`config.mk`:
```
export PLATFORM = ihp-sg13g2
export DESIGN_NAME = rtu_rob_flat
export DESIGN_NICKNAME = d
export VERILOG_FILES = /design/src/rtl/rtu_rob_pkg.sv /design/src/rtl/rtu_rob_if.sv /design/src/rtl/rtu_rob_retire_sel.sv /design/src/rtl/rtu_rob.sv /design/src/flat_wrapper.sv
export SDC_FILE = /design/constraint.sdc
export NUM_CORES = 2
export LEC_CHECK = 0
export BUFFER_PORTS_ARGS = -buffer_cell sg13g2_buf_4
export CAP_MARGIN = 25
export CORE_UTILIZATION = 56
export DETAILED_ROUTE_END_ITERATION = 16
export PLACE_DENSITY = 0.85
export SYNTH_ARGS = -nofsm -noshare
export SYNTH_HDL_FRONTEND = slang
export SYNTH_HIERARCHICAL = 1
export SYNTH_SLANG_ARGS = --single-unit
```
`constraint.sdc`:
```
create_clock -name clk -period 2.5 [get_ports clk]
set_input_delay 0.375 -clock clk [delete_from_list [all_inputs] [get_ports clk]]
set_output_delay 0.375 -clock clk [all_outputs]
set_load 0.01 [all_outputs]
```
`src/rtl/rtu_rob_pkg.sv`:
```
// Shared types and helpers for the RTU reorder buffer.
package rtu_rob_pkg;

    localparam int DEF_DEPTH    = 16;
    localparam int DEF_RETIRE_W = 2;
    localparam int DEF_PREG_W   = 6;
    localparam int DEF_PC_W     = 64;
    localparam int MAX_RW       = 4;

    typedef struct packed {
        logic                  vld;
        logic                  complete;
        logic                  bju;
        logic                  ras;
        logic [DEF_PC_W-1:0]   pc;
        logic                  dst_vld;
        logic [4:0]            dst;
        logic [DEF_PREG_W-1:0] pdst;
    } rob_entry_t;

    function automatic logic [2:0] popcount(input logic [MAX_RW-1:0] v);
        logic [2:0] c;
        c = '0;
        for (int i = 0; i < MAX_RW; i++) begin
            c = c + {2'b00, v[i]};
        end
        return c;
    endfunction

endpackage

```
`src/rtl/rtu_rob_if.sv`:
```
// Allocation, completion and retire bundle of the reorder buffer.
interface rtu_rob_if #(
    parameter int DEPTH     = 16,
    parameter int RETIRE_W  = 2,
    parameter int CPL_PORTS = 2,
    parameter int PC_W      = 64,
    parameter int PREG_W    = 6,
    parameter int IID_W     = $clog2(DEPTH)
);
    logic                       create_vld;
    logic [PC_W-1:0]            create_pc;
    logic                       create_dst_vld;
    logic [4:0]                 create_dst;
    logic [PREG_W-1:0]          create_pdst;
    logic                       create_ras;
    logic                       create_rdy;
    logic [IID_W-1:0]           create_iid;
    logic [CPL_PORTS-1:0]       cpl_vld;
    logic [CPL_PORTS*IID_W-1:0] cpl_iid;
    logic [CPL_PORTS-1:0]       cpl_bju;
    logic                       rtu_global_flush;
    logic [RETIRE_W-1:0]        retire_vld;
    logic [RETIRE_W*PC_W-1:0]   retire_pc;
    logic [RETIRE_W-1:0]        retire_dst_vld;
    logic [RETIRE_W*5-1:0]      retire_dst;
    logic [RETIRE_W*PREG_W-1:0] retire_pdst;
    logic                       flush_vld;
    logic                       jump_vld;
    logic                       empty;
    logic [IID_W:0]             entry_cnt;

    modport slave (
        input  create_vld, create_pc, create_dst_vld,
        input  create_dst, create_pdst, create_ras,
        output create_rdy, create_iid,
        input  cpl_vld, cpl_iid, cpl_bju,
        input  rtu_global_flush,
        output retire_vld, retire_pc, retire_dst_vld,
        output retire_dst, retire_pdst,
        output flush_vld, jump_vld, empty, entry_cnt
    );

    modport master (
        output create_vld, create_pc, create_dst_vld,
        output create_dst, create_pdst, create_ras,
        input  create_rdy, create_iid,
        output cpl_vld, cpl_iid, cpl_bju,
        output rtu_global_flush,
        input  retire_vld, retire_pc, retire_dst_vld,
        input  retire_dst, retire_pdst,
        input  flush_vld, jump_vld, empty, entry_cnt
    );

endinterface

```
`src/rtl/rtu_rob_retire_sel.sv`:
```
// Picks the in-order run of retirable head slots, stopping at a redirect.
module rtu_rob_retire_sel
    import rtu_rob_pkg::*;
#(
    parameter int RETIRE_W = DEF_RETIRE_W
) (
    input  logic                i_block,
    input  logic [RETIRE_W-1:0] i_vld,
    input  logic [RETIRE_W-1:0] i_cpl,
    input  logic [RETIRE_W-1:0] i_redir,
    output logic [RETIRE_W-1:0] o_retire_vld,
    output logic                o_redirect_hit,
    output logic [2:0]          o_retire_num
);

    logic              w_go;
    logic [MAX_RW-1:0] w_pad;

    // w_go drops at the first non-retirable slot or after a redirect
    always_comb begin
        o_retire_vld   = '0;
        o_redirect_hit = 1'b0;
        w_go           = ~i_block;
        for (int k = 0; k < RETIRE_W; k++) begin
            if (w_go && i_vld[k] && i_cpl[k]) begin
                o_retire_vld[k] = 1'b1;
                if (i_redir[k]) begin
                    o_redirect_hit = 1'b1;
                    w_go           = 1'b0;
                end
            end else begin
                w_go = 1'b0;
            end
        end
    end

    always_comb begin
        w_pad                 = '0;
        w_pad[RETIRE_W-1:0]   = o_retire_vld;
        o_retire_num          = popcount(w_pad);
    end

endmodule

```
`src/rtl/rtu_rob.sv`:
```
// Reorder buffer: in-order allocate, out-of-order complete,
// multi-slot in-order retire with redirect flush pulse.
module rtu_rob
    import rtu_rob_pkg::*;
#(
    parameter int DEPTH     = DEF_DEPTH,
    parameter int RETIRE_W  = DEF_RETIRE_W,
    parameter int CPL_PORTS = 2,
    parameter int PC_W      = DEF_PC_W,
    parameter int PREG_W    = DEF_PREG_W,
    parameter int IID_W     = $clog2(DEPTH)
) (
    input logic     clk,
    input logic     rst_clk,
    rtu_rob_if.slave bus
);

    typedef logic [IID_W:0] ptr_t;

    rob_entry_t r_ent     [DEPTH];
    rob_entry_t w_ent_nxt [DEPTH];
    ptr_t       r_head;
    ptr_t       r_tail;
    logic       r_flush;

    logic                w_full;
    logic                w_block;
    logic                w_create;
    logic [DEPTH-1:0]    w_cpl_hit;
    logic [DEPTH-1:0]    w_bju_hit;
    logic [IID_W-1:0]    w_slot_idx [RETIRE_W];
    logic [RETIRE_W-1:0] w_s_vld;
    logic [RETIRE_W-1:0] w_s_cpl;
    logic [RETIRE_W-1:0] w_s_redir;
    logic [RETIRE_W-1:0] w_ret_vld;
    logic                w_redir_hit;
    logic [2:0]          w_ret_num;
    logic [IID_W-1:0]    w_tail_idx;
    logic [IID_W-1:0]    w_ciid;

    assign w_tail_idx = r_tail[IID_W-1:0];
    assign w_full     = (r_head[IID_W-1:0] == w_tail_idx)
                      && (r_head[IID_W] != r_tail[IID_W]);
    assign w_block    = r_flush | bus.rtu_global_flush;
    assign w_create   = bus.create_vld & bus.create_rdy;

    // Per-entry completion strobes, ORed across ports
    always_comb begin
        w_cpl_hit = '0;
        w_bju_hit = '0;
        w_ciid    = '0;
        for (int p = 0; p < CPL_PORTS; p++) begin
            w_ciid = bus.cpl_iid[p*IID_W +: IID_W];
            if (bus.cpl_vld[p]) begin
                w_cpl_hit[w_ciid] = 1'b1;
                if (bus.cpl_bju[p]) begin
                    w_bju_hit[w_ciid] = 1'b1;
                end
            end
        end
    end

    always_comb begin
        for (int k = 0; k < RETIRE_W; k++) begin
            w_slot_idx[k] = r_head[IID_W-1:0] + IID_W'(k);
            w_s_vld[k]    = r_ent[w_slot_idx[k]].vld;
            w_s_cpl[k]    = r_ent[w_slot_idx[k]].complete
                          | w_cpl_hit[w_slot_idx[k]];
            w_s_redir[k]  = r_ent[w_slot_idx[k]].bju
                          | r_ent[w_slot_idx[k]].ras
                          | w_bju_hit[w_slot_idx[k]];
        end
    end

    rtu_rob_retire_sel #(
        .RETIRE_W (RETIRE_W)
    ) u_sel (
        .i_block        (w_block),
        .i_vld          (w_s_vld),
        .i_cpl          (w_s_cpl),
        .i_redir        (w_s_redir),
        .o_retire_vld   (w_ret_vld),
        .o_redirect_hit (w_redir_hit),
        .o_retire_num   (w_ret_num)
    );

    // Retire clears after completion so a bypassed bit is not left set
    always_comb begin
        w_ent_nxt = r_ent;
        if (w_block) begin
            for (int i = 0; i < DEPTH; i++) begin
                w_ent_nxt[i] = '0;
            end
        end else begin
            for (int i = 0; i < DEPTH; i++) begin
                if (r_ent[i].vld && w_cpl_hit[i]) begin
                    w_ent_nxt[i].complete = 1'b1;
                    w_ent_nxt[i].bju      = r_ent[i].bju | w_bju_hit[i];
                end
            end
            for (int k = 0; k < RETIRE_W; k++) begin
                if (w_ret_vld[k]) begin
                    w_ent_nxt[w_slot_idx[k]] = '0;
                end
            end
            if (w_create) begin
                w_ent_nxt[w_tail_idx].vld      = 1'b1;
                w_ent_nxt[w_tail_idx].complete = 1'b0;
                w_ent_nxt[w_tail_idx].bju      = 1'b0;
                w_ent_nxt[w_tail_idx].ras      = bus.create_ras;
                w_ent_nxt[w_tail_idx].pc       = bus.create_pc;
                w_ent_nxt[w_tail_idx].dst_vld  = bus.create_dst_vld;
                w_ent_nxt[w_tail_idx].dst      = bus.create_dst;
                w_ent_nxt[w_tail_idx].pdst     =
                    (bus.create_dst == 5'd0) ? '0 : bus.create_pdst;
            end
        end
    end

    always_ff @(posedge clk) begin
        if (rst_clk) begin
            for (int i = 0; i < DEPTH; i++) begin
                r_ent[i] <= '0;
            end
            r_head  <= '0;
            r_tail  <= '0;
            r_flush <= 1'b0;
        end else begin
            r_ent   <= w_ent_nxt;
            r_flush <= w_redir_hit;
            if (w_block) begin
                r_tail <= r_head;
            end else begin
                r_head <= r_head + ptr_t'(w_ret_num);
                r_tail <= r_tail + ptr_t'(w_create);
            end
        end
    end

    always_comb begin
        bus.retire_pc      = '0;
        bus.retire_dst_vld = '0;
        bus.retire_dst     = '0;
        bus.retire_pdst    = '0;
        for (int k = 0; k < RETIRE_W; k++) begin
            bus.retire_pc[k*PC_W +: PC_W]       = r_ent[w_slot_idx[k]].pc;
            bus.retire_dst_vld[k]               = r_ent[w_slot_idx[k]].dst_vld;
            bus.retire_dst[k*5 +: 5]            = r_ent[w_slot_idx[k]].dst;
            bus.retire_pdst[k*PREG_W +: PREG_W] = r_ent[w_slot_idx[k]].pdst;
        end
    end

    assign bus.retire_vld = w_ret_vld;
    assign bus.create_rdy = ~w_full & ~w_block;
    assign bus.create_iid = w_tail_idx;
    assign bus.flush_vld  = r_flush;
    assign bus.jump_vld   = r_flush;
    assign bus.empty      = (r_head == r_tail);
    assign bus.entry_cnt  = r_tail - r_head;

endmodule

```
`src/flat_wrapper.sv`:
```
// flat-port wrapper written by rule: the top's interface ports become plain ports
module rtu_rob_flat import rtu_rob_pkg::*;
#(
    parameter int DEPTH     = DEF_DEPTH,
    parameter int RETIRE_W  = DEF_RETIRE_W,
    parameter int CPL_PORTS = 2,
    parameter int PC_W      = DEF_PC_W,
    parameter int PREG_W    = DEF_PREG_W,
    parameter int IID_W     = $clog2(DEPTH)
)
  (clk, rst_clk, bus_create_vld, bus_create_pc, bus_create_dst_vld, bus_create_dst, bus_create_pdst, bus_create_ras, bus_create_rdy, bus_create_iid, bus_cpl_vld, bus_cpl_iid, bus_cpl_bju, bus_rtu_global_flush, bus_retire_vld, bus_retire_pc, bus_retire_dst_vld, bus_retire_dst, bus_retire_pdst, bus_flush_vld, bus_jump_vld, bus_empty, bus_entry_cnt);
  rtu_rob_if #(.DEPTH(DEPTH), .RETIRE_W(RETIRE_W), .CPL_PORTS(CPL_PORTS), .PC_W(PC_W), .PREG_W(PREG_W), .IID_W(IID_W)) bus_i ();
  input logic clk;
  input logic rst_clk;
  input wire logic [$bits(bus_i.create_vld)-1:0] bus_create_vld;
  input wire logic [$bits(bus_i.create_pc)-1:0] bus_create_pc;
  input wire logic [$bits(bus_i.create_dst_vld)-1:0] bus_create_dst_vld;
  input wire logic [$bits(bus_i.create_dst)-1:0] bus_create_dst;
  input wire logic [$bits(bus_i.create_pdst)-1:0] bus_create_pdst;
  input wire logic [$bits(bus_i.create_ras)-1:0] bus_create_ras;
  output wire logic [$bits(bus_i.create_rdy)-1:0] bus_create_rdy;
  output wire logic [$bits(bus_i.create_iid)-1:0] bus_create_iid;
  input wire logic [$bits(bus_i.cpl_vld)-1:0] bus_cpl_vld;
  input wire logic [$bits(bus_i.cpl_iid)-1:0] bus_cpl_iid;
  input wire logic [$bits(bus_i.cpl_bju)-1:0] bus_cpl_bju;
  input wire logic [$bits(bus_i.rtu_global_flush)-1:0] bus_rtu_global_flush;
  output wire logic [$bits(bus_i.retire_vld)-1:0] bus_retire_vld;
  output wire logic [$bits(bus_i.retire_pc)-1:0] bus_retire_pc;
  output wire logic [$bits(bus_i.retire_dst_vld)-1:0] bus_retire_dst_vld;
  output wire logic [$bits(bus_i.retire_dst)-1:0] bus_retire_dst;
  output wire logic [$bits(bus_i.retire_pdst)-1:0] bus_retire_pdst;
  output wire logic [$bits(bus_i.flush_vld)-1:0] bus_flush_vld;
  output wire logic [$bits(bus_i.jump_vld)-1:0] bus_jump_vld;
  output wire logic [$bits(bus_i.empty)-1:0] bus_empty;
  output wire logic [$bits(bus_i.entry_cnt)-1:0] bus_entry_cnt;
  assign bus_i.create_vld = bus_create_vld;
  assign bus_i.create_pc = bus_create_pc;
  assign bus_i.create_dst_vld = bus_create_dst_vld;
  assign bus_i.create_dst = bus_create_dst;
  assign bus_i.create_pdst = bus_create_pdst;
  assign bus_i.create_ras = bus_create_ras;
  assign bus_create_rdy = bus_i.create_rdy;
  assign bus_create_iid = bus_i.create_iid;
  assign bus_i.cpl_vld = bus_cpl_vld;
  assign bus_i.cpl_iid = bus_cpl_iid;
  assign bus_i.cpl_bju = bus_cpl_bju;
  assign bus_i.rtu_global_flush = bus_rtu_global_flush;
  assign bus_retire_vld = bus_i.retire_vld;
  assign bus_retire_pc = bus_i.retire_pc;
  assign bus_retire_dst_vld = bus_i.retire_dst_vld;
  assign bus_retire_dst = bus_i.retire_dst;
  assign bus_retire_pdst = bus_i.retire_pdst;
  assign bus_flush_vld = bus_i.flush_vld;
  assign bus_jump_vld = bus_i.jump_vld;
  assign bus_empty = bus_i.empty;
  assign bus_entry_cnt = bus_i.entry_cnt;
  rtu_rob #(.DEPTH(DEPTH), .RETIRE_W(RETIRE_W), .CPL_PORTS(CPL_PORTS), .PC_W(PC_W), .PREG_W(PREG_W), .IID_W(IID_W)) u_core (.clk(clk), .rst_clk(rst_clk), .bus(bus_i));
endmodule
```
`ihp-sg13g2_excerpts/config.mk`:
```
# From ihp-sg13g2/config.mk (excerpt)
# A value set with ?= is a default, which the design's own settings replace.
export DONT_USE_CELLS += \
sg13g2_lgcp_1 \
sg13g2_sighold \
sg13g2_slgcp_1 \
sg13g2_dfrbp_2
export MIN_ROUTING_LAYER    ?= Metal2
export MAX_ROUTING_LAYER    ?= Metal5
```
`ihp-sg13g2_excerpts/tech.lef`:
```
# From ihp-sg13g2/lef/sg13g2_tech.lef (excerpt)
LAYER Metal2
  TYPE ROUTING ;
  DIRECTION VERTICAL ;
  PITCH 0.48 ;
  WIDTH 0.20 ;
END Metal2
LAYER Metal3
  TYPE ROUTING ;
  DIRECTION HORIZONTAL ;
  PITCH 0.42 ;
  WIDTH 0.20 ;
END Metal3
LAYER Metal4
  TYPE ROUTING ;
  DIRECTION VERTICAL ;
  PITCH 0.48 ;
  WIDTH 0.20 ;
END Metal4
LAYER Metal5
  TYPE ROUTING ;
  DIRECTION HORIZONTAL ;
  PITCH 0.42 ;
  WIDTH 0.20 ;
END Metal5
# From ihp-sg13g2/lef/sg13g2_stdcell.lef (excerpt)
SITE CoreSite
  CLASS CORE ;
  SIZE 0.48 BY 3.78 ;
END CoreSite
```
`ihp-sg13g2_excerpts/setRC.tcl`:
```
# From ihp-sg13g2/setRC.tcl (excerpt)
# kohm/um and pF/um, for estimates until the routed wires are extracted.
set_layer_rc -layer Metal2 -resistance 2.53519E-03 -capacitance 1.69121E-04
set_layer_rc -layer Metal3 -resistance 1.54329E-03 -capacitance 1.82832E-04
set_layer_rc -layer Metal4 -resistance 6.31424E-04 -capacitance 1.66454E-04
set_layer_rc -layer Metal5 -resistance 6.84051E-04 -capacitance 8.57431E-05
set_wire_rc -signal -resistance 2.07259E-03 -capacitance 1.73072E-04
set_wire_rc -clock -resistance 2.48603E-03 -capacitance 1.44812E-04
```
`ihp-sg13g2_excerpts/cells.lib`:
```
/* An excerpt, not the whole library; the values are those that the flow read. Cells: for some kinds
   of gate, the type with the most total area after synthesis. It also covers part of the worst
   setup path after synthesis. Delay tables are given for some arcs of that path, cut to the rows
   and columns near its slews and loads. The other tables are samples, cut to their first index
   points. Other cells, attributes and tables are omitted. */
/* ihp-sg13g2/lib/sg13g2_stdcell_typ_1p20V_25C.lib */
library (sg13g2_stdcell_typ_1p20V_25C) {
  delay_model : table_lookup;
  capacitive_load_unit (1,pf);
  leakage_power_unit : "1pW";
  time_unit : "1ns";
  voltage_unit : "1V";
  nom_temperature : 25;
  nom_voltage : 1.2;
  operating_conditions (sg13g2_stdcell_typ_1p20V_25C) {
    process : 1;
    temperature : 25;
    voltage : 1.2;
  }
  lu_table_template (TIMING_DELAY_7x7ds1) {
    variable_1 : input_net_transition;
    variable_2 : total_output_net_capacitance;
  }
  power_lut_template (passive_POWER_7x1ds1) {
    variable_1 : input_transition_time;
  }
  cell (sg13g2_buf_1) {
    area : 7.2576;
    pin (X) {
      direction : "output";
      function : "A";
      timing () {
        related_pin : "A";
        timing_sense : positive_unate;
        timing_type : combinational;
        cell_rise (TIMING_DELAY_7x7ds1) {
          index_1 ("0.0186, 0.0966, 0.174");
          index_2 ("0.001, 0.0234");
          values ( \
            "0.0497009, 0.115315", \
            "0.0829743, 0.149228", \
            "0.103788, 0.170779" \
          );
        }
      }
    }
    pin (A) {
      direction : "input";
      capacitance : 0.00226339;
    }
  }
  cell (sg13g2_dfrbpq_1) {
    area : 48.9888;
    cell_leakage_power : 510.516;
    pin (Q) {
      direction : "output";
      function : "IQ";
    }
    pin (CLK) {
      direction : "input";
      capacitance : 0.00276968;
      internal_power () {
        rise_power (passive_POWER_7x1ds1) {
          index_1 ("0.0186, 0.0966");
          values ( \
            "0.0110468, 0.0106605" \
          );
        }
      }
    }
    pin (D) {
      direction : "input";
      capacitance : 0.00141962;
    }
    pin (RESET_B) {
      direction : "input";
      capacitance : 0.00508666;
    }
    ff (IQ,IQN) {
      clear : "RESET_B'";
      clocked_on : "CLK";
      next_state : "D";
    }
  }
  cell (sg13g2_mux2_1) {
    area : 18.144;
    pin (X) {
      direction : "output";
      function : "(!S*A0)+(S*A1)";
      timing () {
        related_pin : "A0";
        timing_sense : positive_unate;
        timing_type : combinational;
        cell_rise (TIMING_DELAY_7x7ds1) {
          index_1 ("0.0186, 0.0966");
          index_2 ("0.001, 0.0234, 0.039");
          values ( \
            "0.0777625, 0.147273, 0.190965", \
            "0.112718, 0.182556, 0.226343" \
          );
        }
      }
    }
    pin (A0) {
      direction : "input";
      capacitance : 0.00278055;
    }
    pin (A1) {
      direction : "input";
      capacitance : 0.00288461;
    }
    pin (S) {
      direction : "input";
      capacitance : 0.00505031;
    }
  }
  cell (sg13g2_mux4_1) {
    area : 38.1024;
    cell_leakage_power : 464.975;
    pin (X) {
      direction : "output";
      function : "(A0*(!S0*!S1))+(A1*(S0*!S1))+(A2*(!S0*S1))+(A3*(S0*S1))";
    }
    pin (A0) {
      direction : "input";
      capacitance : 0.0027824;
    }
    pin (A1) {
      direction : "input";
      capacitance : 0.00275974;
    }
    pin (A2) {
      direction : "input";
      capacitance : 0.00278105;
    }
    pin (A3) {
      direction : "input";
      capacitance : 0.00284281;
    }
    pin (S0) {
      direction : "input";
      capacitance : 0.00824878;
    }
    pin (S1) {
      direction : "input";
      capacitance : 0.00501805;
    }
  }
  cell (sg13g2_nand3_1) {
    area : 9.072;
    cell_leakage_power : 87.1848;
    pin (Y) {
      direction : "output";
      function : "!(A*B*C)";
    }
    pin (A) {
      direction : "input";
      capacitance : 0.00287977;
    }
    pin (B) {
      direction : "input";
      capacitance : 0.00300949;
    }
    pin (C) {
      direction : "input";
      capacitance : 0.00297917;
    }
  }
  cell (sg13g2_nand3b_1) {
    area : 12.7008;
    pin (Y) {
      direction : "output";
      function : "!(!A_N*B*C)";
      timing () {
        related_pin : "B";
        timing_sense : negative_unate;
        timing_type : combinational;
        cell_fall (TIMING_DELAY_7x7ds1) {
          index_1 ("0.0186, 0.0966");
          index_2 ("0.001, 0.0234");
          values ( \
            "0.0562315, 0.19242", \
            "0.0810279, 0.225939" \
          );
        }
      }
    }
    pin (A_N) {
      direction : "input";
      capacitance : 0.00222256;
    }
    pin (B) {
      direction : "input";
      capacitance : 0.00297309;
    }
    pin (C) {
      direction : "input";
      capacitance : 0.00298984;
    }
  }
  cell (sg13g2_nor3_2) {
    area : 16.3296;
    pin (Y) {
      direction : "output";
      function : "!(A+B+C)";
      timing () {
        related_pin : "B";
        timing_sense : negative_unate;
        timing_type : combinational;
        cell_rise (TIMING_DELAY_7x7ds1) {
          index_1 ("0.0966, 0.174");
          index_2 ("0.001, 0.0468, 0.078");
          values ( \
            "0.0892436, 0.298488, 0.43628", \
            "0.103805, 0.324675, 0.46273" \
          );
        }
      }
    }
    pin (A) {
      direction : "input";
      capacitance : 0.00575969;
    }
    pin (B) {
      direction : "input";
      capacitance : 0.0057518;
    }
    pin (C) {
      direction : "input";
      capacitance : 0.00557185;
    }
  }
  cell (sg13g2_o21ai_1) {
    area : 9.072;
    cell_leakage_power : 126.64;
    pin (Y) {
      direction : "output";
      function : "!((A1+A2)*B1)";
    }
    pin (A1) {
      direction : "input";
      capacitance : 0.00337155;
    }
    pin (A2) {
      direction : "input";
      capacitance : 0.0033406;
    }
    pin (B1) {
      direction : "input";
      capacitance : 0.00320963;
    }
  }
  cell (sg13g2_or4_1) {
    area : 14.5152;
    pin (X) {
      direction : "output";
      function : "(A+B+C+D)";
      timing () {
        related_pin : "A";
        timing_sense : positive_unate;
        timing_type : combinational;
        cell_rise (TIMING_DELAY_7x7ds1) {
          index_1 ("0.0966, 0.174, 0.3294");
          index_2 ("0.001, 0.0234");
          values ( \
            "0.11063, 0.180118", \
            "0.140399, 0.211122", \
            "0.184615, 0.257854" \
          );
        }
      }
    }
    pin (A) {
      direction : "input";
      capacitance : 0.00258785;
    }
    pin (B) {
      direction : "input";
      capacitance : 0.00249715;
    }
    pin (C) {
      direction : "input";
      capacitance : 0.00246439;
    }
    pin (D) {
      direction : "input";
      capacitance : 0.00238229;
    }
  }
}
```
Word level (Yosys, flattened, before mapping)
Cells that the tools add are included.
- add/sub/neg operators: 5
- $mul: 0
- divide/modulo/power cells: 0
- $lt $le $gt $ge: 12
- equal/unequal tests: 3
- shift-type cells: 0
- multiplexer cells: 99
- bitwise gates (word level): 36
- reduce and logical (&&, ||, !) cells: 28
- operator list (cell ; count):
    $bwmux W1280 ; 8
    $mux W1280 ; 5
    $demux W80 S4 ; 10
    $and A1280 B1280 Y1280 ; 2
    $not A1280 Y1280 ; 2
    $bmux W80 S4 ; 2
    $mux W80 ; 7
    $mux W16 ; 6
    $mux W79 ; 1
    $mux W78 ; 1
    $mux W77 ; 1
    $mux W76 ; 1
    $mux W2 ; 32
    $or A16 B16 Y16 ; 2
    $logic_and A1 B1 Y1 ; 26
    $or A1 B1 Y1 ; 23
    $lt A4 B5 Y1 const B ; 4
    $bmux W1 S4 ; 4
    $ge A5 B5 Y1 const B ; 3
    $lt A5 B1 Y1 const B ; 3
    $not A4 Y5 ; 3
    $mux W1 ; 14
    $mux W12 ; 1
    $mux W6 ; 2
    16 further kinds ; 20
- flip-flop bits (word level): 1291
- bits in latches: 0
- RAM bits: 0
- memory bits (read-only): 0
- input port bits: 93
- output and inout bits: 167
- word-level logic and storage cells: 314
- memories: 0

Depth between registers and ports, before layout
- depth after elaboration: 28
- depth in mapped cells: 24
- depth with buffers taken out: 14

Hierarchy
Netlist, hierarchy kept.
- by module, submodules not included (module ; instances ; cells an instance ; area each (µm²) ; sequential area each (µm²)):
    rtu_rob ; 1 ; 6439 ; 133895.8 ; 63244.5
    rtu_rob_retire_sel ; 1 ; 12 ; 105.2 ; 0.0

Worst setup path before layout
Ideal clock, no wire load.
- kind: in2reg
- start point: input bus_cpl_iid[4]
- end point: register u_core/r_ent[44] (netlist name)
- setup time: 124 ps
- arrival: 2495 ps
- required time: 2376 ps
- setup slack: -119 ps
- stages on the path: 23
- path buffers: 9
- path through: buf_4 nand3b_1 buf_1 or2_1 buf_1 and2_1 a221oi_1 or4_1 or4_1 nand3b_1 nor3_2 buf_1 mux2_1 buf_4 and2_1 buf_4 nand2_2 and3_2 buf_8 buf_16 buf_16 nand2_2 o21ai_1
- elaborated cells on any way between the ends: 40
- those cells by class: 2 x order compare; 28 x mux; 6 x bitwise; 4 x reduce/logical
- RTL lines (element ; line ; source):
    start: declaration ; flat_wrapper.sv:24 ; input wire logic [$bits(bus_i.cpl_iid)-1:0] bus_cpl_iid;
    $lt A4 B5 Y1 (not written as such) or $ge A4 B1 Y1 (tied branches) ; rtu_rob.sv:55 ; w_cpl_hit[w_ciid] = 1'b1;
    $logic_and A1 B1 Y1 (not written as such) ; rtu_rob.sv:55 ;
    $mux W1 (not written as such) ; rtu_rob.sv:55 ;
    $demux W1 S4 (*) ; rtu_rob.sv:55 ;
    $or A16 B16 Y16 (no line) (*) ; -- ;
    $mux W16 (*) ; rtu_rob.sv:54 ; if (bus.cpl_vld[p]) begin
    $bmux W1 S4 (*) ; rtu_rob.sv:68 ; | w_cpl_hit[w_slot_idx[k]];
    $mux W1 (not written as such) (*) ; rtu_rob.sv:68 ;
    (+1 left out) ; -- ;
    via u_core.w_s_cpl[0] ; rtu_rob.sv:33 ; logic [RETIRE_W-1:0] w_s_cpl;
    (+5 left out) ; -- ;
    via bus_retire_vld[1] ; flat_wrapper.sv:27 ; output wire logic [$bits(bus_i.retire_vld)-1:0] bus_retire_vld;
    (+3 left out) ; -- ;
    $bwmux W1280 ; rtu_rob.sv:108 ; w_ent_nxt[w_tail_idx].complete = 1'b0;
    $bwmux W1280 ; rtu_rob.sv:109 ; w_ent_nxt[w_tail_idx].bju = 1'b0;
    $bwmux W1280 ; rtu_rob.sv:110 ; w_ent_nxt[w_tail_idx].ras = bus.create_ras;
    $bwmux W1280 ; rtu_rob.sv:111 ; w_ent_nxt[w_tail_idx].pc = bus.create_pc;
    $bwmux W1280 ; rtu_rob.sv:112 ; w_ent_nxt[w_tail_idx].dst_vld = bus.create_dst_vld;
    $bwmux W1280 ; rtu_rob.sv:113 ; w_ent_nxt[w_tail_idx].dst = bus.create_dst;
    $bwmux W1280 ; rtu_rob.sv:114 ; w_ent_nxt[w_tail_idx].pdst =
    $mux W1280 (*) ; rtu_rob.sv:106 ; if (w_create) begin
    end signal: assignment ; rtu_rob.sv:129 ; r_ent <= w_ent_nxt;
    end: declaration ; rtu_rob.sv:20 ; rob_entry_t r_ent [DEPTH];
The timed path passes the listed nets; every way through them passes the cells marked *. The select of a mux whose other input is x is not followed.
A chain may end at the register's enable or synchronous reset.

Worst setup path after layout
- start point: register u_core.r_head[0]
- end point: register u_core/r_ent[1065] (netlist name)
- elaborated cells on any way between the ends: 59
- those cells by class: 1 x add/sub; 4 x order compare; 1 x eq/ne; 33 x mux; 13 x bitwise; 7 x reduce/logical
- RTL lines (element ; line ; source):
    start: declaration ; rtu_rob.sv:22 ; ptr_t r_head;
    start signal: assignment ; rtu_rob.sv:134 ; r_head <= r_head + ptr_t'(w_ret_num);
    $add A4 B1 Y4 (*) ; rtu_rob.sv:65 ; w_slot_idx[k] = r_head[IID_W-1:0] + IID_W'(k);
    $not A4 Y5 (not written as such) (*) ; rtu_rob.sv:66 ; w_s_vld[k] = r_ent[w_slot_idx[k]].vld;
    $bmux W80 S4 (*) ; rtu_rob.sv:66 ;
    $mux W80 (*) ; -- ;
    $mux W80 (not written as such) (*) ; rtu_rob.sv:67 ; w_s_cpl[k] = r_ent[w_slot_idx[k]].complete
    via u_core.w_s_vld[1] ; rtu_rob.sv:32 ; logic [RETIRE_W-1:0] w_s_vld;
    $logic_and A1 B1 Y1 (*) (2 in series) ; rtu_rob_retire_sel.sv:25 ; if (w_go && i_vld[k] && i_cpl[k]) begin
    $mux W1 (*) ; rtu_rob_retire_sel.sv:25 ;
    (+3 left out) ; -- ;
    $bwmux W1280 ; rtu_rob.sv:108 ;
    $bwmux W1280 ; rtu_rob.sv:109 ;
    $bwmux W1280 ; rtu_rob.sv:110 ;
    $bwmux W1280 ; rtu_rob.sv:111 ;
    $bwmux W1280 ; rtu_rob.sv:112 ;
    $bwmux W1280 ; rtu_rob.sv:113 ;
    $bwmux W1280 ; rtu_rob.sv:114 ;
    $mux W1280 (*) ; rtu_rob.sv:106 ;
Marks and branches as above.

Use of the excerpt's cells after synthesis
- cells by type (cell ; count ; area (µm²)):
    dfrbpq_1 ; 1291 ; 63244.5
    mux4_1 ; 661 ; 25185.7
    o21ai_1 ; 1370 ; 12428.6
    nand3_1 ; 1225 ; 11113.2
    mux2_1 ; 74 ; 1342.7
    buf_1 ; 173 ; 1255.6
    nand3b_1 ; 21 ; 266.7
    or4_1 ; 4 ; 58.1
    nor3_2 ; 1 ; 16.3
    other types (33) ; 1631 ; 19089.7
    total ; 6451 ; 134001.1

Worst setup path after synthesis, arc by arc
Ideal clock, no wire load.
- kind: in2reg
- input arrival: 0.3750 ns
- arcs (cell ; arc ; transitions ; slew at the input (ns) ; fanout ; load (pF) ; cell delay (ns) ; arrival at the output (ns)):
    buf_4 ; A -> X ; fall -> fall ; 0.0000 ; 10 ; 0.0250 ; 0.0701 ; 0.4451
    nand3b_1 ; A_N -> Y ; fall -> fall ; 0.0333 ; 1 ; 0.0022 ; 0.0897 ; 0.5348
    buf_1 ; A -> X ; fall -> fall ; 0.0492 ; 3 ; 0.0088 ; 0.0850 ; 0.6198
    or2_1 ; B -> X ; fall -> fall ; 0.0379 ; 1 ; 0.0022 ; 0.0975 ; 0.7173
    buf_1 ; A -> X ; fall -> fall ; 0.0261 ; 3 ; 0.0082 ; 0.0738 ; 0.7911
    and2_1 ; B -> X ; fall -> fall ; 0.0357 ; 1 ; 0.0029 ; 0.0742 ; 0.8653
    a221oi_1 ; B1 -> Y ; fall -> rise ; 0.0229 ; 1 ; 0.0026 ; 0.1113 ; 0.9766
    or4_1 ; A -> X ; rise -> rise ; 0.1034 ; 1 ; 0.0025 ; 0.1180 ; 1.0946
    or4_1 ; B -> X ; rise -> rise ; 0.0265 ; 1 ; 0.0031 ; 0.0773 ; 1.1719
    nand3b_1 ; B -> Y ; rise -> fall ; 0.0274 ; 4 ; 0.0142 ; 0.1398 ; 1.3116
    nor3_2 ; B -> Y ; fall -> rise ; 0.1422 ; 4 ; 0.0142 ; 0.1603 ; 1.4720
    buf_1 ; A -> X ; rise -> rise ; 0.1346 ; 4 ; 0.0184 ; 0.1451 ; 1.6170
    mux2_1 ; A0 -> X ; rise -> rise ; 0.0857 ; 1 ; 0.0039 ; 0.1167 ; 1.7338
    buf_4 ; A -> X ; rise -> rise ; 0.0383 ; 4 ; 0.0114 ; 0.0899 ; 1.8237
    and2_1 ; B -> X ; rise -> rise ; 0.0298 ; 1 ; 0.0039 ; 0.0841 ; 1.9078
    buf_4 ; A -> X ; rise -> rise ; 0.0302 ; 4 ; 0.0152 ; 0.0887 ; 1.9965
    nand2_2 ; B -> Y ; rise -> fall ; 0.0331 ; 5 ; 0.0139 ; 0.0667 ; 2.0632
    and3_2 ; C -> X ; fall -> fall ; 0.0722 ; 1 ; 0.0084 ; 0.1210 ; 2.1843
    buf_8 ; A -> X ; fall -> fall ; 0.0313 ; 4 ; 0.0420 ; 0.0836 ; 2.2679
    buf_16 ; A -> X ; fall -> fall ; 0.0315 ; 10 ; 0.0842 ; 0.0841 ; 2.3520
    buf_16 ; A -> X ; fall -> fall ; 0.0319 ; 10 ; 0.0547 ; 0.0790 ; 2.4310
    nand2_2 ; B -> Y ; fall -> rise ; 0.0266 ; 1 ; 0.0033 ; 0.0305 ; 2.4615
    o21ai_1 ; B1 -> Y ; rise -> fall ; 0.0219 ; 1 ; 0.0014 ; 0.0332 ; 2.4948
- arrival: 2.4948 ns
- required time: 2.3757 ns
- setup slack: -0.1190 ns

==> metrics.yaml <==
outcome:
  outcome: "finished with violations"
  violations: "fanout limit, setup timing"
synth:
  yosys.area_share.simple_pct: 12.4
  yosysTopAreaCell: "dfrbpq_1"
  yosysWarnings: 5
  ys_types: 42
  synth_compound_area_share_pct: 11.0
  synthTopCellsByCount: "o21ai_1 (1,370), dfrbpq_1 (1,291), nand3_1 (1,225)"
  synth_top_area_share_pct: 47.2
  synth-seq-area-share_pct: 47.2
  synth_area_sq_um: 134000
  synth_most_common_cell: "o21ai_1"
  syn_inst: 6451
  ys_ff_latch: 1291
  netlist_top_cells_area: "dfrbpq_1 (47%), mux4_1 (19%), o21ai_1 (9.3%)"
  muxShareOfSynthArea_pct: 19.8
  synthXorXnorAreaFrac_pct: 0.238
  synth.avg_cell_area_sq_um: 20.8
  synthFlopType: "dfrbpq_1"
  synth_comb_area_leader: "multiplexers"
setup_path:
  cp-start-kind: "register"
  r2r_end: "u_core/r_ent[1065]$_SDFF_PP0_"
  required_ns: 2.79
  rr_worst_depth: 18
  end_kind: "register"
  worstSetupPathType: "reg -> reg"
  cp-startpoint: "u_core/r_head[0]$_SDFFE_PP0N_"
  arrival_ns: 3.13
  crit_path_end: "u_core/r_ent[1065]$_SDFF_PP0_"
  critPathMaxFanout: 8
  rrSetupSlack_ns: -0.34
  r2r-start: "u_core/r_head[0]$_SDFFE_PP0N_"
clock_network:
  insertion_delay_ns: 0.46
  clock-sinks: 1291
  cts_buffers: 211
  tritoncts: "built"
  cts-root-buf: "buf_16"
  clkTransAtPathRegs_ns: 0.03
  cts_hold_buf: 0
  cts_buffer_depth: 4
  cts.htree.levels: 5
timing:
  skew_ns: 0.0320
  max_freq_mhz: 352
  final.setup.tns_ns: -123.78
  worst_pin_slew_ns: 0.495
  holdWs_ns: 0.141
  slew_headroom_pct: 80.3
  setup_viol: 1198
  hold_viol_final: 0
  rsz0062_at_grt: "yes"
  report.final.slew_viol_count: 0
  finalCritPeriodShare_pct: 114
  setup_ws_ns: -0.340
  layout_min_cycle_time_ns: 2.84
  drv_fanout: 1
layout:
  nets: 8995
  syn_to_final_growth_pct: 24.6
  post-route-util_pct: 70.1
  antenna_cells: 0
  fin_cells: 8903
  seq_area_sq_um: 63300
  drive_above_1_share_pct: 15.1
  nFillCells: 8610
  multiInputGateArea_sq_um: 58400
routing:
  drt_iter0_drc: 9692
  wl_per_cell_um: 49.9
  vias_per_cell: 8.31
  totalWireLength_um: 444000
  vias: 74000
  first_pass_iters: 6
  drc: 0
  postRouteAntennaNets: 0
grt:
  grt_overflow: 0
  grt_pass1_vias: 64000
  track_usage_pct: 17.2
  grt_antenna_before_repair: 1
  grt_max_degree: 17
  grt_pass1_wl_um: 546000
floorplan:
  dieArea_sq_um: 275000
  num_tap_cells: 0
  die-width_um: 524
  start_util_pct: 56.2
  coreArea_sq_um: 238000
  io_pins: 260
  rows: 129
  fp.dieH_um: 524
flow_run:
  drv_cap: 0
place:
  numPortBuffers: 259
  hpwlAfterDp_um: 271000
  gp_congestion: 0.552
  dp_cells: 8576
worst_hold_path:
  worstHoldPathType: "in -> reg"
  min_path_cells: 3
power:
  pwr_density_cell_nw_per_um2: 303
  ir_drop_v: 0.0129
  power.leakage_nw: 6110
## state kept, by name, indices dropped and copies added, names as in the netlist
register	flops
u_core/r_tail	5
u_core/r_ent	1280
u_core/r_head	5
u_core/bus.flush_vld	1
## worst min path at each step
stage                                  start                            end  slack, ns
2_1_floorplan   u_core/r_ent[638]$_SDFF_PP0_   u_core/r_ent[638]$_SDFF_PP0_       0.26
3_3_place_gp    u_core/r_ent[500]$_SDFF_PP0_   u_core/r_ent[500]$_SDFF_PP0_       0.27
3_5_place_dp   u_core/r_ent[1197]$_SDFF_PP0_  u_core/r_ent[1197]$_SDFF_PP0_       0.28
4_1_cts                    bus_create_pc[45]   u_core/r_ent[377]$_SDFF_PP0_       0.04
5_1_grt                    bus_create_pc[45]   u_core/r_ent[377]$_SDFF_PP0_       0.02
6_report                  bus_create_pdst[2]     u_core/r_ent[2]$_SDFF_PP0_       0.14
## final cells by class
cell class | count | area share (%)
Timing Repair Buffer | 1856 | 15.6
Sequential cell | 1291 | 37.9
Tie cell | 1292 | 5.61
Inverter | 33 | 0.124
Clock buffer | 214 | 5.81
Multi-Input combinational cell | 4217 | 35.0
## critical path, cell delays in order, from the launching register on
cell	delay, ns
dfrbpq_2	0.22
buf_8	0.10
buf_1	0.09
buf_1	0.29
mux4_1	0.32
mux2_1	0.12
nor2_1	0.11
a21oi_1	0.09
nand2_2	0.06
nor3_2	0.04
buf_2	0.10
a22oi_1	0.14
buf_2	0.14
nor2_2	0.06
nor2_2	0.18
buf_8	0.18
buf_16	0.10
nand3_1	0.16
o21ai_1	0.15
## repair_timing
item,in CTS,in global routing
resized for setup,415,491
endpoints found under the hold margin,0,0
pin swaps,18,127
setup buffers,17,105
endpoints found under the setup margin,1280,1311
## metrics by stage
| stage | area, sq um | setup slack, ns | total power [mW] |
|---|---|---|---|
| finish | 167000 | -0.340 | 50.6 |
| global route | 167000 | -0.350 | 51.2 |
| CTS | 161000 | -0.0215 | 49.3 |
| detailed placement | 149000 | -0.404 | 30.6 |
| global placement | 149000 | -0.285 | 30.6 |
| floorplan | 143000 | -0.0479 | 29.7 |
## power by group
part	total (mW)	switching [mW]	internal, mW
clock	19.5	7.01	12.5
sequential	28.1	0.0396	28.1
combinational	3.00	1.74	1.26
## metal layers
metal   track usage, %  up-vias  wire (um)
Metal3            26.6     8819     175000
Metal2            41.0    35200     185000
Metal1               -    29500          -
Metal5           0.174        -       5330
Metal4            2.61      487      79000
## logic make-up after synthesis
| group | count (synthesis) |
|---|---|
| xor+xnor | 22 |
| other cells | 2 |
| flops | 1291 |
| compound gates | 1590 |
| mux | 735 |
| simple gates | 1870 |
| buf+inv | 941 |
## layout by cell type, fill, tap and decap left out, types with 3 or more instances in the layout
cell type,instances
buf_16,347
nor2_1,127
and2_1,53
a21oi_1,109
nand3_1,1225
nor3_1,12
xnor2_1,16
inv_1,28
mux4_1,661
nand4_1,22
nand2b_1,52
buf_8,253
buf_2,212
or2_1,9
a21o_1,7
nor2_2,17
a221oi_1,40
or4_1,4
xor2_1,6
dfrbpq_2,4
o21ai_1,1370
nand2_1,228
a22oi_1,38
and4_1,3
nand3b_1,21
dfrbpq_1,1287
mux2_1,72
buf_1,844
and3_2,3
a21oi_2,24
buf_4,414
and2_2,7
nor2b_1,25
tiehi,1291
nor4_1,3
nand2_2,51
(Power assumes the default switching activity.)
